==> src/rtl/pool_frame_ctrl.sv <==
// Frame sequencer for one maxpooling stage: raster sweep, source pull with stall,
// pipeline drain, pooled-output counting. Define POOL_FRAME_CTRL_CONT_EN for back-to-back frames.
module pool_frame_ctrl #(
   parameter int WIDTH        = 8,
   parameter int HEIGHT       = 4,
   parameter int W_WIDTH      = 10,
   parameter int W_HEIGHT     = 6,
   parameter int LEVEL        = 0,
   parameter int DRAIN_CYCLES = 16,
   localparam int V_BITW      = $clog2(W_HEIGHT),
   localparam int H_BITW      = $clog2(W_WIDTH)
) (
   input  logic              clock,
   input  logic              rst,
   input  logic              start,
   output logic              busy,
   output logic              done,
   input  logic              src_valid,
   output logic              src_ready,
   output logic              stg_enable,
   output logic [V_BITW-1:0] stg_vcnt,
   output logic [H_BITW-1:0] stg_hcnt,
   input  logic              pool_out_enable,
   input  logic [V_BITW-1:0] pool_vcnt,
   input  logic [H_BITW-1:0] pool_hcnt,
   output logic [15:0]       pool_count,
   output logic              count_err,
   output logic [15:0]       stall_count
);

   localparam int                DR_BITW    = $clog2(DRAIN_CYCLES + 1);
   localparam logic [V_BITW-1:0] HEIGHT_V   = V_BITW'(HEIGHT);
   localparam logic [H_BITW-1:0] WIDTH_H    = H_BITW'(WIDTH);
   localparam logic [V_BITW-1:0] LAST_V     = V_BITW'(W_HEIGHT - 1);
   localparam logic [H_BITW-1:0] LAST_H     = H_BITW'(W_WIDTH - 1);
   localparam logic [DR_BITW-1:0] DRAIN_LAST = DR_BITW'(DRAIN_CYCLES - 1);
   localparam logic [15:0]       EXPECTED   = 16'((WIDTH >> (LEVEL + 1)) * (HEIGHT >> (LEVEL + 1)));
   localparam logic [15:0]       SAT        = 16'hFFFF;

   typedef enum logic [1:0] {IDLE = 2'd0, RUN = 2'd1, DRAIN = 2'd2, DONE = 2'd3} state_t;

   state_t              state_r, state_s;
   logic [V_BITW-1:0]   vcnt_r, vcnt_s, adv_v_s;
   logic [H_BITW-1:0]   hcnt_r, hcnt_s, adv_h_s;
   logic [DR_BITW-1:0]  drain_r, drain_s;
   logic [15:0]         pool_r, pool_s, stall_r, stall_cnt_s;
   logic                err_r, err_s, busy_r, done_r;
   logic                active_s, stall_s, pool_hit_s, src_ready_s, stg_enable_s;
`ifdef POOL_FRAME_CTRL_CONT_EN
   logic                cont_r, cont_s;
`endif

   // Raster position, stall detection and stage handshake outputs
   always_comb begin
      active_s     = (vcnt_r < HEIGHT_V) && (hcnt_r < WIDTH_H);
      stall_s      = (state_r == RUN) && active_s && !src_valid;
      pool_hit_s   = pool_out_enable && (pool_vcnt < HEIGHT_V) && (pool_hcnt < WIDTH_H)
                     && (&pool_vcnt[LEVEL:0]) && (&pool_hcnt[LEVEL:0]);
      adv_h_s      = (hcnt_r == LAST_H) ? {H_BITW{1'b0}} : hcnt_r + 1'b1;
      adv_v_s      = (hcnt_r != LAST_H) ? vcnt_r :
                     (vcnt_r == LAST_V) ? {V_BITW{1'b0}} : vcnt_r + 1'b1;
      src_ready_s  = 1'b0;
      stg_enable_s = 1'b0;
      case (state_r)
         RUN: begin
            src_ready_s  = active_s && src_valid;
            stg_enable_s = !active_s || src_valid;
         end
         DRAIN: begin
            stg_enable_s = 1'b1;
         end
         default: begin
            stg_enable_s = 1'b0;
         end
      endcase
   end

   // Next-state, raster and counter update
   always_comb begin
      state_s     = state_r;
      vcnt_s      = vcnt_r;
      hcnt_s      = hcnt_r;
      drain_s     = drain_r;
      pool_s      = pool_r;
      stall_cnt_s = stall_r;
      err_s       = err_r;
`ifdef POOL_FRAME_CTRL_CONT_EN
      cont_s      = cont_r;
`endif
      if (((state_r == RUN) || (state_r == DRAIN)) && pool_hit_s && (pool_r != SAT)) begin
         pool_s = pool_r + 16'd1;
      end else begin
         pool_s = pool_r;
      end
      case (state_r)
         IDLE: begin
            if (start) begin
               state_s     = RUN;
               vcnt_s      = {V_BITW{1'b0}};
               hcnt_s      = {H_BITW{1'b0}};
               pool_s      = 16'd0;
               stall_cnt_s = 16'd0;
               err_s       = 1'b0;
            end else begin
               state_s = IDLE;
            end
         end
         RUN: begin
            if (stall_s) begin
               stall_cnt_s = (stall_r == SAT) ? stall_r : stall_r + 16'd1;
            end else begin
               vcnt_s = adv_v_s;
               hcnt_s = adv_h_s;
               if ((vcnt_r == LAST_V) && (hcnt_r == LAST_H)) begin
                  state_s = DRAIN;
                  drain_s = {DR_BITW{1'b0}};
               end else begin
                  state_s = RUN;
               end
            end
         end
         DRAIN: begin
            vcnt_s = adv_v_s;
            hcnt_s = adv_h_s;
            if (drain_r == DRAIN_LAST) begin
               // Compare against this cycle's updated count so a final hit is included
               state_s = DONE;
               vcnt_s  = {V_BITW{1'b0}};
               hcnt_s  = {H_BITW{1'b0}};
               err_s   = (pool_s != EXPECTED);
`ifdef POOL_FRAME_CTRL_CONT_EN
               cont_s  = start;
`endif
            end else begin
               drain_s = drain_r + 1'b1;
            end
         end
         DONE: begin
`ifdef POOL_FRAME_CTRL_CONT_EN
            if (cont_r) begin
               state_s     = RUN;
               pool_s      = 16'd0;
               stall_cnt_s = 16'd0;
               err_s       = 1'b0;
               cont_s      = 1'b0;
            end else begin
               state_s = IDLE;
            end
`else
            state_s = IDLE;
`endif
         end
         default: begin
            state_s = IDLE;
         end
      endcase
   end

   // State and counter registers
   always_ff @(posedge clock or posedge rst) begin
      if (rst) begin
         state_r <= IDLE;
         vcnt_r  <= {V_BITW{1'b0}};
         hcnt_r  <= {H_BITW{1'b0}};
         drain_r <= {DR_BITW{1'b0}};
         pool_r  <= 16'd0;
         stall_r <= 16'd0;
         err_r   <= 1'b0;
         busy_r  <= 1'b0;
         done_r  <= 1'b0;
`ifdef POOL_FRAME_CTRL_CONT_EN
         cont_r  <= 1'b0;
`endif
      end else begin
         state_r <= state_s;
         vcnt_r  <= vcnt_s;
         hcnt_r  <= hcnt_s;
         drain_r <= drain_s;
         pool_r  <= pool_s;
         stall_r <= stall_cnt_s;
         err_r   <= err_s;
         busy_r  <= (state_s == RUN) || (state_s == DRAIN);
         done_r  <= (state_s == DONE);
`ifdef POOL_FRAME_CTRL_CONT_EN
         cont_r  <= cont_s;
`endif
      end
   end

   assign busy        = busy_r;
   assign done        = done_r;
   assign src_ready   = src_ready_s;
   assign stg_enable  = stg_enable_s;
   assign stg_vcnt    = vcnt_r;
   assign stg_hcnt    = hcnt_r;
   assign pool_count  = pool_r;
   assign count_err   = err_r;
   assign stall_count = stall_r;

endmodule

==> config.mk <==
export PLATFORM = ihp-sg13g2
export DESIGN_NAME = pool_frame_ctrl
export DESIGN_NICKNAME = d
export VERILOG_FILES = /design/src/rtl/pool_frame_ctrl.sv
export SDC_FILE = /design/constraint.sdc
export NUM_CORES = 1
export LEC_CHECK = 0
export BUFFER_PORTS_ARGS = -buffer_cell sg13g2_buf_2
export CAP_MARGIN = 20
export CORE_MARGIN = 20
export CORE_UTILIZATION = 35
export CTS_BUF_LIST = sg13g2_buf_2 sg13g2_buf_4 sg13g2_buf_8
export CTS_CLUSTER_DIAMETER = 50
export DETAILED_ROUTE_END_ITERATION = 7
export GPL_ROUTABILITY_DRIVEN = 0
export SLEW_MARGIN = 20
export SYNTH_ARGS = -nofsm -noshare
export SYNTH_HDL_FRONTEND = slang
export SYNTH_SLANG_ARGS = --single-unit
==> constraint.sdc <==
create_clock -name clock -period 1.8 [get_ports clock]
set_clock_uncertainty 0.2 [all_clocks]
set_input_delay 0 -clock clock [delete_from_list [all_inputs] [get_ports clock]]
set_output_delay 0 -clock clock [all_outputs]
set_load 0.02 [all_outputs]
==> run_results.csv, run 1 <==
group,metric,value,unit
global_route,grt_pass1_wl,15900,um
route,vias,2514,
sta,finalSetupTns,0,ns
die,tap_cells,0,
clock_network,clk_path_buf_depth,2,
worst_setup_path,end_kind,"flip-flop",
die,rows,30,
clock_network,cts_tree,"done",
synth,yosys_warnings,1,
cells_and_area,fill_cells,838,
die,coreArea,13300,um2
pwr,p_per_area,541,nW/um2
global_route,grt_max_degree,9,
cells_and_area,syn_to_final_growth,17.4,%
flow_run,drv_cap,0,
placement,io_buffers,52,
clock_network,cts.clk_slew.worst_paths,0.05,ns
synth,ys_types,32,
die,pin_count,56,
sta,setup_viol,0,
pwr,fin_total_pwr,3.10,mW
sta,hold_viol_final,0,
route,drtPass1Iterations,4,
sta,tightestPinTransition,0.320,ns
route,route.detailed.drc,0,
placement,dp_slack,0.156,ns
sta,period_needed,1.65,ns
sta,timing.hold.ws,0.0225,ns
die,die_y,158,um
global_route,grt-ovfl-total,0,
worst_setup_path,r2r_cells,5,
worst_setup_path,worstSetupPathType,"flip-flop to flip-flop",
clock_network,insertion_delay,0.24,ns
synth,synth-seq-area-share,0.492,
sta,fmax,608,MHz
synth,synth_cells,307,
placement,dp.cells,376,
synth,ys_ff_latch,49,
sta,setup_ws,0.154,ns
placement,placed_area,5440,um2
cells_and_area,layout_commonest_cell,"buf_2",
die,die-area,25000,um2
global_route,grt_antenna_before_repair,0,
cells_and_area,final_area,5730,um2
cells_and_area,final_cell_count_no_fill,401,
pwr,leakagePower,496,nW
worst_setup_path,r2r_slack,0.15,ns
cells_and_area,final_nets,408,
die,start_util,0.366,
clock_network,cts_made_buffers,9,
synth,synth.avg_cell_area,15.9,um2
worst_setup_path,r2r_start,"pool_count[2]",
route,wl_per_cell,24.0,um
clock_network,cts-root-buf,"buf_4",
status,status,"complete, no violations",
worst_setup_path,cp_max_fo,7,
cells_and_area,post-route-util,0.430,
worst_setup_path,worstPathArrival,1.55,ns
sta,drv_slew,0,
sta,slew_headroom,0.872,
worst_setup_path,rr_endpoint,"pool_count[12]",
clock_network,post_cts_resized,0,
worst_setup_path,crit_path_start_kind,"flip-flop",
clock_network,clock_sinks,49,
worst_hold_path,hold_path.class,"primary input to asynchronous set/reset pin",
route,vias_per_cell,6.27,
route,antenna_left,0,
cells_and_area,antenna_cells,0,
sta,drv_fanout,0,
global_route,grtUsageTotal,0.0554,
die,die_w,158,um
cells_and_area,layout_common_cells,"buf_2, dfrbpq_1, nor2_1, o21ai_1, buf_1",
sta,final.period_utilization,0.914,
global_route,grt_pass1_vias,2526,
clock_network,htree_levels,3,
sta,rsz0062_at_grt,"false",
worst_setup_path,worst_ep_required_time,1.70,ns
route,first_iter_violations,118,
pwr,vdd_ir_drop_max,0.00623,V
synth,synth_nets,319,
route,routed_wl,9610,um
cells_and_area,drive_gt1_frac,0.165,
synth,netlist_area,4880,um2
placement,hpwlAfterDp,7310,um
==> flip-flops by register name (all words and copies together), names as in the netlist <==
register and cells:
stall_count 16, busy 1, drain_r 5, count_err 1, stg_vcnt 3, stg_hcnt 4
done 1, pool_count 16, state_r 2
==> how the worst max path moves through the flow <==
stage | startpoint | end
after floorplan | stall_count[0] | stall_count[13]
after global placement | state_r[1] | pool_count[15]
after detailed placement | stall_count[2] | stall_count[7]
after CTS | state_r[1] | pool_count[12]
after global routing | stall_count[2] | stall_count[7]
final | pool_count[2] | pool_count[12]
==> power by group <==
group / switching [mW] / total [mW] / internal, mW
Combinational: 0.485 / 0.814 / 0.329
Clock: 0.257 / 0.453 / 0.196
Sequential: 0.132 / 1.83 / 1.70
Total: 0.874 / 3.10 / 2.22
==> area by class of cell <==
type | instances | area, um2 | share of cell area
clock buffer | 9 | 131 | 0.0228
timing repair buffer | 89 | 797 | 0.139
clock inverter | 7 | 38.1 | 0.00665
sequential | 49 | 2400 | 0.419
multi-input combinational | 235 | 2300 | 0.401
inverter | 12 | 65.3 | 0.0114
==> cell families after synthesis <==
logic type                after synthesis  share of synthesized area
and+or+nand+nor                       148                      0.276
muxes                                   1                    0.00372
xor gates and xnor gates               17                     0.0506
AOI/OAI and AO/OA                      69                      0.141
DFF                                    49                      0.492
buffers and inverters                  23                     0.0368
==> what timing repair did <==
action                                  4_1_cts  5_1_grt
endpoints found under the hold margin        20        0
endpoints found under the setup margin        0        4
setup buffers                                 0        3
hold buffers                                  6        0
==> cell usage after synthesis <==
| cell | n | area, um2 |
|---|---|---|
| dfrbpq_1 | 49 | 2400 |
| mux2_1 | 1 | 18.1 |
| nor3_1 | 12 | 109 |
| or2_1 | 3 | 27.2 |
| buf_8 | 2 | 47.2 |
| nor2b_1 | 7 | 63.5 |
| o21ai_1 | 31 | 281 |
| and2_1 | 11 | 99.8 |
| nand2b_1 | 9 | 81.6 |
| a21oi_1 | 20 | 181 |
| nand3b_1 | 1 | 12.7 |
| a22oi_1 | 4 | 43.4 |
| or3_2 | 1 | 14.5 |
| nor3_2 | 1 | 16.3 |
| nor4_1 | 11 | 120 |
| a21o_1 | 12 | 152 |
| nand3_1 | 19 | 172 |
| or2_2 | 1 | 10.9 |
| nand4_1 | 8 | 87.1 |
| inv_1 | 12 | 65.3 |
| xor2_1 | 10 | 145 |
| buf_2 | 1 | 9.07 |
| and4_1 | 5 | 72.6 |
| a221oi_1 | 1 | 14.5 |
| or3_1 | 1 | 12.7 |
| xnor2_1 | 7 | 102 |
| a21o_2 | 1 | 14.5 |
| nand2_1 | 23 | 167 |
| buf_1 | 8 | 58.1 |
| and3_1 | 3 | 38.1 |
| or4_1 | 1 | 14.5 |
| nor2_1 | 31 | 225 |
==> routing by layer <==
metal	routed length, um	global-route usage
Metal5	38	0
Metal3	4020	0.0779
Metal4	305	0.000557
Metal2	5240	0.152
==> critical path, cell delays in order (launching register included) <==
cell and delay [ns]:
dfrbpq_1 0.26, nand4_1 0.30, nor3_1 0.16, dlygate4sd3_1 0.42, a21oi_1 0.07, nor3_1 0.10
(Power assumes the default switching activity.)
==> inputs of run 2 (changes only) <==
CORE_ASPECT_RATIO = 1.25   (was default)
==> run_results.csv, run 2 (same netlist as run 1, synthesis figures left out) <==
group,metric,value,unit
sta,setup_viol,0,
cells_and_area,syn_to_final_growth,16.4,%
flow_run,drv_cap,0,
clock_network,cts.clk_slew.worst_paths,0.05,ns
die,tap_cells,0,
clock_network,cts_setup_buffers,0,
sta,drv_fanout,0,
sta,final.period_utilization,0.931,
clock_network,htree_levels,3,
sta,fmax,597,MHz
worst_setup_path,end_kind,"flip-flop",
cells_and_area,fill_cells,869,
route,metal3_length,4190,um
pwr,leakagePower,508,nW
route,routed_wl,9720,um
pwr,vdd_ir_drop_max,0.00495,V
worst_setup_path,crit_top_cell,"xor2_1",
global_route,grt_pass1_wl,15500,um
clock_network,cts-root-buf,"buf_4",
clock_network,cts_made_buffers,9,
placement,dp_slack,0.147,ns
sta,slew_headroom,0.860,
route,first_iter_violations,87,
cells_and_area,final_nets,403,
die,coreArea,13500,um2
worst_hold_path,hold_path.class,"primary input to flip-flop",
route,vias_per_cell,6.13,
worst_setup_path,cp_cell_sequence,"xor2_1 -> nand4_1 -> buf_1 -> nor4_1 -> nand3_1 -> xor2_1 -> nor2_1",
clock_network,cts_tree,"done",
global_route,grt-ovfl-total,0,
global_route,grtUsageTotal,0.0548,
worst_setup_path,worst_ep_required_time,1.72,ns
placement,dp.cells,377,
cells_and_area,layout_commonest_cell,"buf_2",
global_route,grt_pass1_vias,2407,
cells_and_area,drive_gt1_frac,0.172,
sta,drv_slew,0,
sta,hold_viol_final,0,
global_route,grt_max_degree,9,
worst_setup_path,cp_max_fo,8,
status,status,"complete, no violations",
cells_and_area,layout_common_cells,"buf_2, dfrbpq_1, nor2_1, o21ai_1, buf_1",
sta,finalSetupTns,0,ns
sta,timing.hold.ws,0.0420,ns
route,antenna_left,0,
worst_setup_path,worstSetupPathType,"flip-flop to flip-flop",
worst_setup_path,worstPathArrival,1.59,ns
cells_and_area,final_cell_count_no_fill,396,
die,die_y,172,um
die,die_w,146,um
cells_and_area,antenna_cells,0,
sta,rsz0062_at_grt,"false",
clock_network,clock_sinks,49,
sta,period_needed,1.68,ns
die,pin_count,56,
worst_setup_path,slowest_stage,"nor4_1",
placement,placed_area,5450,um2
pwr,p_per_area,546,nW/um2
placement,hpwlAfterDp,7490,um
placement,io_buffers,52,
sta,tightestPinTransition,0.352,ns
clock_network,clk_path_buf_depth,2,
die,rows,34,
sta,setup_ws,0.124,ns
route,wl_metal4,163,um
cells_and_area,final_area,5680,um2
clock_network,insertion_delay,0.23,ns
route,vias,2427,
die,die-area,25000,um2
global_route,grt_antenna_before_repair,0,
route,route.detailed.drc,0,
route,wl_per_cell,24.5,um
die,start_util,0.361,
route,wl_metal2,5360,um
worst_setup_path,crit_path_start_kind,"flip-flop",
worst_setup_path,max_stage_delay,0.32,ns
route,drtPass1Iterations,4,
-- run 2: metrics by stage --
stage,utilization,power (mW)
after floorplan,-,2.38
after global placement,0.403,2.66
after detailed placement,0.403,2.68
after CTS,0.419,3.13
after global routing,0.420,3.27
final,0.420,3.10
-- run 2: report_power, final --
part,switching [mW],internal [mW]
sequential,0.114,1.70
combinational,0.513,0.332
clock,0.246,0.196
total,0.872,2.23
-- run 2: layout make-up --
class	instances	area, um2	area share
Clock buffer	9	131	0.0230
Clock inverter	7	38.1	0.00671
Sequential cell	49	2400	0.423
Inverter	12	65.3	0.0115
Timing Repair Buffer	84	735	0.129
Multi-Input combinational cell	235	2310	0.407
-- run 2: worst paths after layout --
| check | start | end | slack (ns) | cells past startpoint |
|---|---|---|---|---|
| worst max-delay path | state_r[1] | pool_count[9] | 0.12 | 7 |
| worst min-delay path | pool_out_enable | pool_count[3] | 0.04 | 6 |
| worst max register to register | state_r[1] | pool_count[9] | 0.12 | 7 |
| min in group asynchronous | rst | pool_count[4] | 0.23 | 3 |
| worst min register to register | drain_r[4] | drain_r[4] | 0.09 | 2 |
| max in group asynchronous | rst | stall_count[5] | 0.70 | 5 |
-- run 2: critical path, delay by kind of cell, from the launching register on --
kind                      cells  cell delay [ns]
and+or+nand+nor               4             0.67
xor gates and xnor gates      2             0.31
DFF                           1             0.21
buffers and inverters         1             0.17
-- run 2: what timing repair did --
item                                    in CTS  in global routing
endpoints found under the setup margin       0                  5
hold buffers                                 3                  0
hold endpoints to repair                    18                  0
resized for setup                            0                  1
-- run 2: routing by layer --
metal   track usage  up-vias  part of all wire
Metal5            0        -           0.00051
Metal1            -     1294                 -
Metal3       0.0840       56              0.43
Metal2        0.143     1075              0.55
Metal4            0        2             0.017
==> inputs of run 3 (changes only) <==
ABC_AREA = 1   (was default)
BUFFER_PORTS_ARGS = -buffer_cell sg13g2_buf_4   (was -buffer_cell sg13g2_buf_2)
==> run_results.csv, run 3 <==
group,metric,value,unit
worst_setup_path,cp_num_buf_inv,2,
synth,synthTopCellsByArea,"dfrbpq_1, nand2_1, nor2_1",
clock_network,insertion_delay,0.24,ns
cells_and_area,drive_gt1_frac,0.212,
route,wl_per_cell,21.1,um
sta,final.period_utilization,0.997,
flow_run,drv_cap,0,
synth,synth_nets,352,
synth,synth_comb_area_leader,"simple AND/OR/NAND/NOR gates",
worst_setup_path,rr_endpoint,"stall_count[6]",
synth,ys_top_cells_by_count,"nand2_1, dfrbpq_1, inv_1, nor2_1, nand3_1",
synth,synthMuxAreaShare,0,
clock_network,cts.clk_slew.worst_paths,0.05,ns
worst_hold_path,hp-start,"pool_hcnt[3]",
clock_network,clk_path_buf_depth,2,
cells_and_area,fill_cells,806,
cells_and_area,layout_commonest_cell,"nand2_1",
synth,synth_cells,340,
sta,tightestPinTransition,0.323,ns
die,pin_count,56,
synth,synth.avg_cell_area,14.1,um2
route,routed_wl,9960,um
worst_hold_path,hold_path.class,"primary input to flip-flop",
cells_and_area,syn_to_final_growth,32.6,%
die,die_w,145,um
clock_network,cts-root-buf,"buf_4",
cells_and_area,antenna_cells,0,
pwr,fin_total_pwr,3.50,mW
worst_setup_path,max_stage_delay,0.20,ns
pwr,swShare,0.287,
cells_and_area,multi_input_area,2160,um2
route,first_iter_violations,140,
die,tap_cells,0,
worst_setup_path,end_kind,"flip-flop",
clock_network,htree_levels,3,
worst_setup_path,r2r_cells,13,
synth,ys_ff_latch,49,
synth,yosys_warnings,1,
die,die-area,24700,um2
sta,drv_slew,0,
worst_setup_path,r2r_slack,0.005,ns
global_route,grt_pass1_vias,2573,
cells_and_area,final_nets,479,
route,route.detailed.drc,0,
route,drtPass1Iterations,4,
status,status,"complete, no violations",
placement,io_buffers,52,
sta,setup_viol,0,
clock_network,clock_sinks,49,
worst_setup_path,cp_cell_sequence,"nand2_2 -> nor3_2 -> nand4_1 -> buf_2 -> nor3_2 -> nand4_1 -> nor3_2 -> nand3_1 -> nand2_2 -> nand2_2 -> buf_2 -> nand2_1 -> nand2_1",
route,antenna_left,0,
route,vias,2573,
global_route,grt_max_degree,9,
sta,rsz0062_at_grt,"true",
synth,synth.top_cell.area_share,0.502,
cells_and_area,regArea,2410,um2
global_route,grtUsageTotal,0.0566,
worst_hold_path,hold_path_end,"pool_count[13]",
sta,fmax,557,MHz
global_route,grt_pass1_wl,15800,um
synth,post-synth-top-count-cell,"nand2_1",
pwr,p_per_area,552,nW/um2
clock_network,cts_made_buffers,9,
pwr,p_comb_frac,0.330,
worst_setup_path,cp_max_fo,5,
sta,timing.hold.ws,0.00743,ns
worst_setup_path,crit_path_start_kind,"flip-flop",
die,rows,33,
synth,synth_ff_type,"dfrbpq_1",
worst_setup_path,worstPathArrival,1.72,ns
pwr,leakagePower,443,nW
synth,synth_compound_area_frac,0.0504,
die,start_util,0.368,
synth,yosys.area_share.simple,0.350,
pwr,vdd_ir_drop_max,0.00651,V
worst_setup_path,worstSetupPathType,"flip-flop to flip-flop",
cells_and_area,layout_common_cells,"nand2_1, buf_4, buf_1",
worst_setup_path,critPathTopFamily,"simple AND/OR/NAND/NOR gates",
die,coreArea,13000,um2
synth,synth_top_area_cell,"dfrbpq_1",
sta,slew_headroom,0.871,
sta,hold_viol_final,0,
cells_and_area,final_cell_count_no_fill,472,
placement,hpwlAfterDp,7740,um
synth,netlist_area,4780,um2
synth,synth_xor_area_frac,0.0334,
die,die_y,171,um
global_route,grt_antenna_before_repair,0,
clock_network,cts_tree,"done",
worst_hold_path,min_path_cells,7,
placement,dp.cells,434,
sta,drv_fanout,0,
pwr,seq_power_share,0.543,
synth,ys_types,23,
worst_setup_path,r2r_start,"stall_count[1]",
pwr,intPower,2.50,mW
route,vias_per_cell,5.45,
global_route,grt-ovfl-total,0,
worst_setup_path,worst_ep_required_time,1.72,ns
synth,synth-seq-area-share,0.502,
worst_setup_path,slowest_stage,"dfrbpq_2",
pwr,p_switching,1.01,mW
pwr,clockPowerShare,0.127,
sta,period_needed,1.80,ns
==> run 3: cell count changes after synthesis, moves of 4 or more <==
cell / before / now
nand3_1: 19 / 31
and4_1: 5 / 0
and2_1: 11 / 4
a21o_1: 12 / 1
nor4_1: 11 / 3
nand2_1: 23 / 72
a21oi_1: 20 / 16
inv_1: 12 / 47
nor2_1: 31 / 46
xor2_1: 10 / 4
o21ai_1: 31 / 8
buf_1: 8 / 4
nor3_1: 12 / 17
==> run 3: stage by stage <==
stage          instance area (um2)   util  setup TNS, ns  worst slack (ns)
6_report                      6340  0.488              0           0.00481
5_1_grt                       6340  0.488          -2.09            -0.156
4_1_cts                       6140  0.473              0           0.00481
3_5_place_dp                  5840  0.450              0            0.0116
3_3_place_gp                  5840  0.450              0            0.0263
2_1_floorplan                 4790      -          -1.13           -0.0845
==> run 3: final cells by class <==
cell class / instances / area share
Sequential cell: 49 / 0.380
Inverter: 47 / 0.0406
Clock inverter: 7 / 0.00601
Timing Repair Buffer: 121 / 0.212
Multi-Input combinational cell: 239 / 0.341
Clock buffer: 9 / 0.0206
==> run 3: how the worst max path moves through the flow <==
stage	slack (ns)	cells after the start	endpoint	startpoint
after global placement	0.03	16	count_err	state_r[0]
after CTS	0.005	12	stall_count[2]	stall_count[2]
after global routing	-0.16	13	stall_count[8]	stall_count[1]
after detailed placement	0.01	16	count_err	state_r[0]
final	0.005	13	stall_count[6]	stall_count[1]
after floorplan	-0.08	11	stall_count[15]	stall_count[1]
==> run 3: cell families after synthesis <==
logic type | count (synthesis)
AO/OA/AOI/OAI | 26
XOR/XNOR | 11
buffers and inverters | 52
flip-flops | 49
AND/OR/NAND/NOR | 202
==> run 3: repair_timing <==
action	in CTS	in global routing
cloned	0	0
resized for setup	3	22
hold buffers	7	0
setup endpoints to repair	1	19
endpoints found under the hold margin	18	0
pin swaps	0	12
setup buffers	0	15
==> run 3: tightest hold or removal path, cell delays in order <==
cell	delay (ns)
buf_4	0.06
nor2_1	0.03
nor2b_2	0.08
nand3_1	0.05
nor3_2	0.05
xnor2_1	0.09
nor2_1	0.04
==> run 3: metal layers <==
metal	vias to the layer above	global-route usage	wire, um	part of all wire
Metal5	-	0	0	0
Metal4	0	0	233	0.023
Metal3	45	0.0899	4480	0.45
Metal2	1137	0.144	5240	0.53
Metal1	1391	-	-	-
==> run 3: power groups by stage <==
stage	Clock [mW]	Sequential (mW)	Combinational, mW
final	0.443	1.90	1.16
after global routing	0.496	1.92	1.28
after CTS	0.458	1.90	1.09
after detailed placement	0	1.93	1.07
after global placement	0	1.92	1.05
after floorplan	0	2.02	0.490
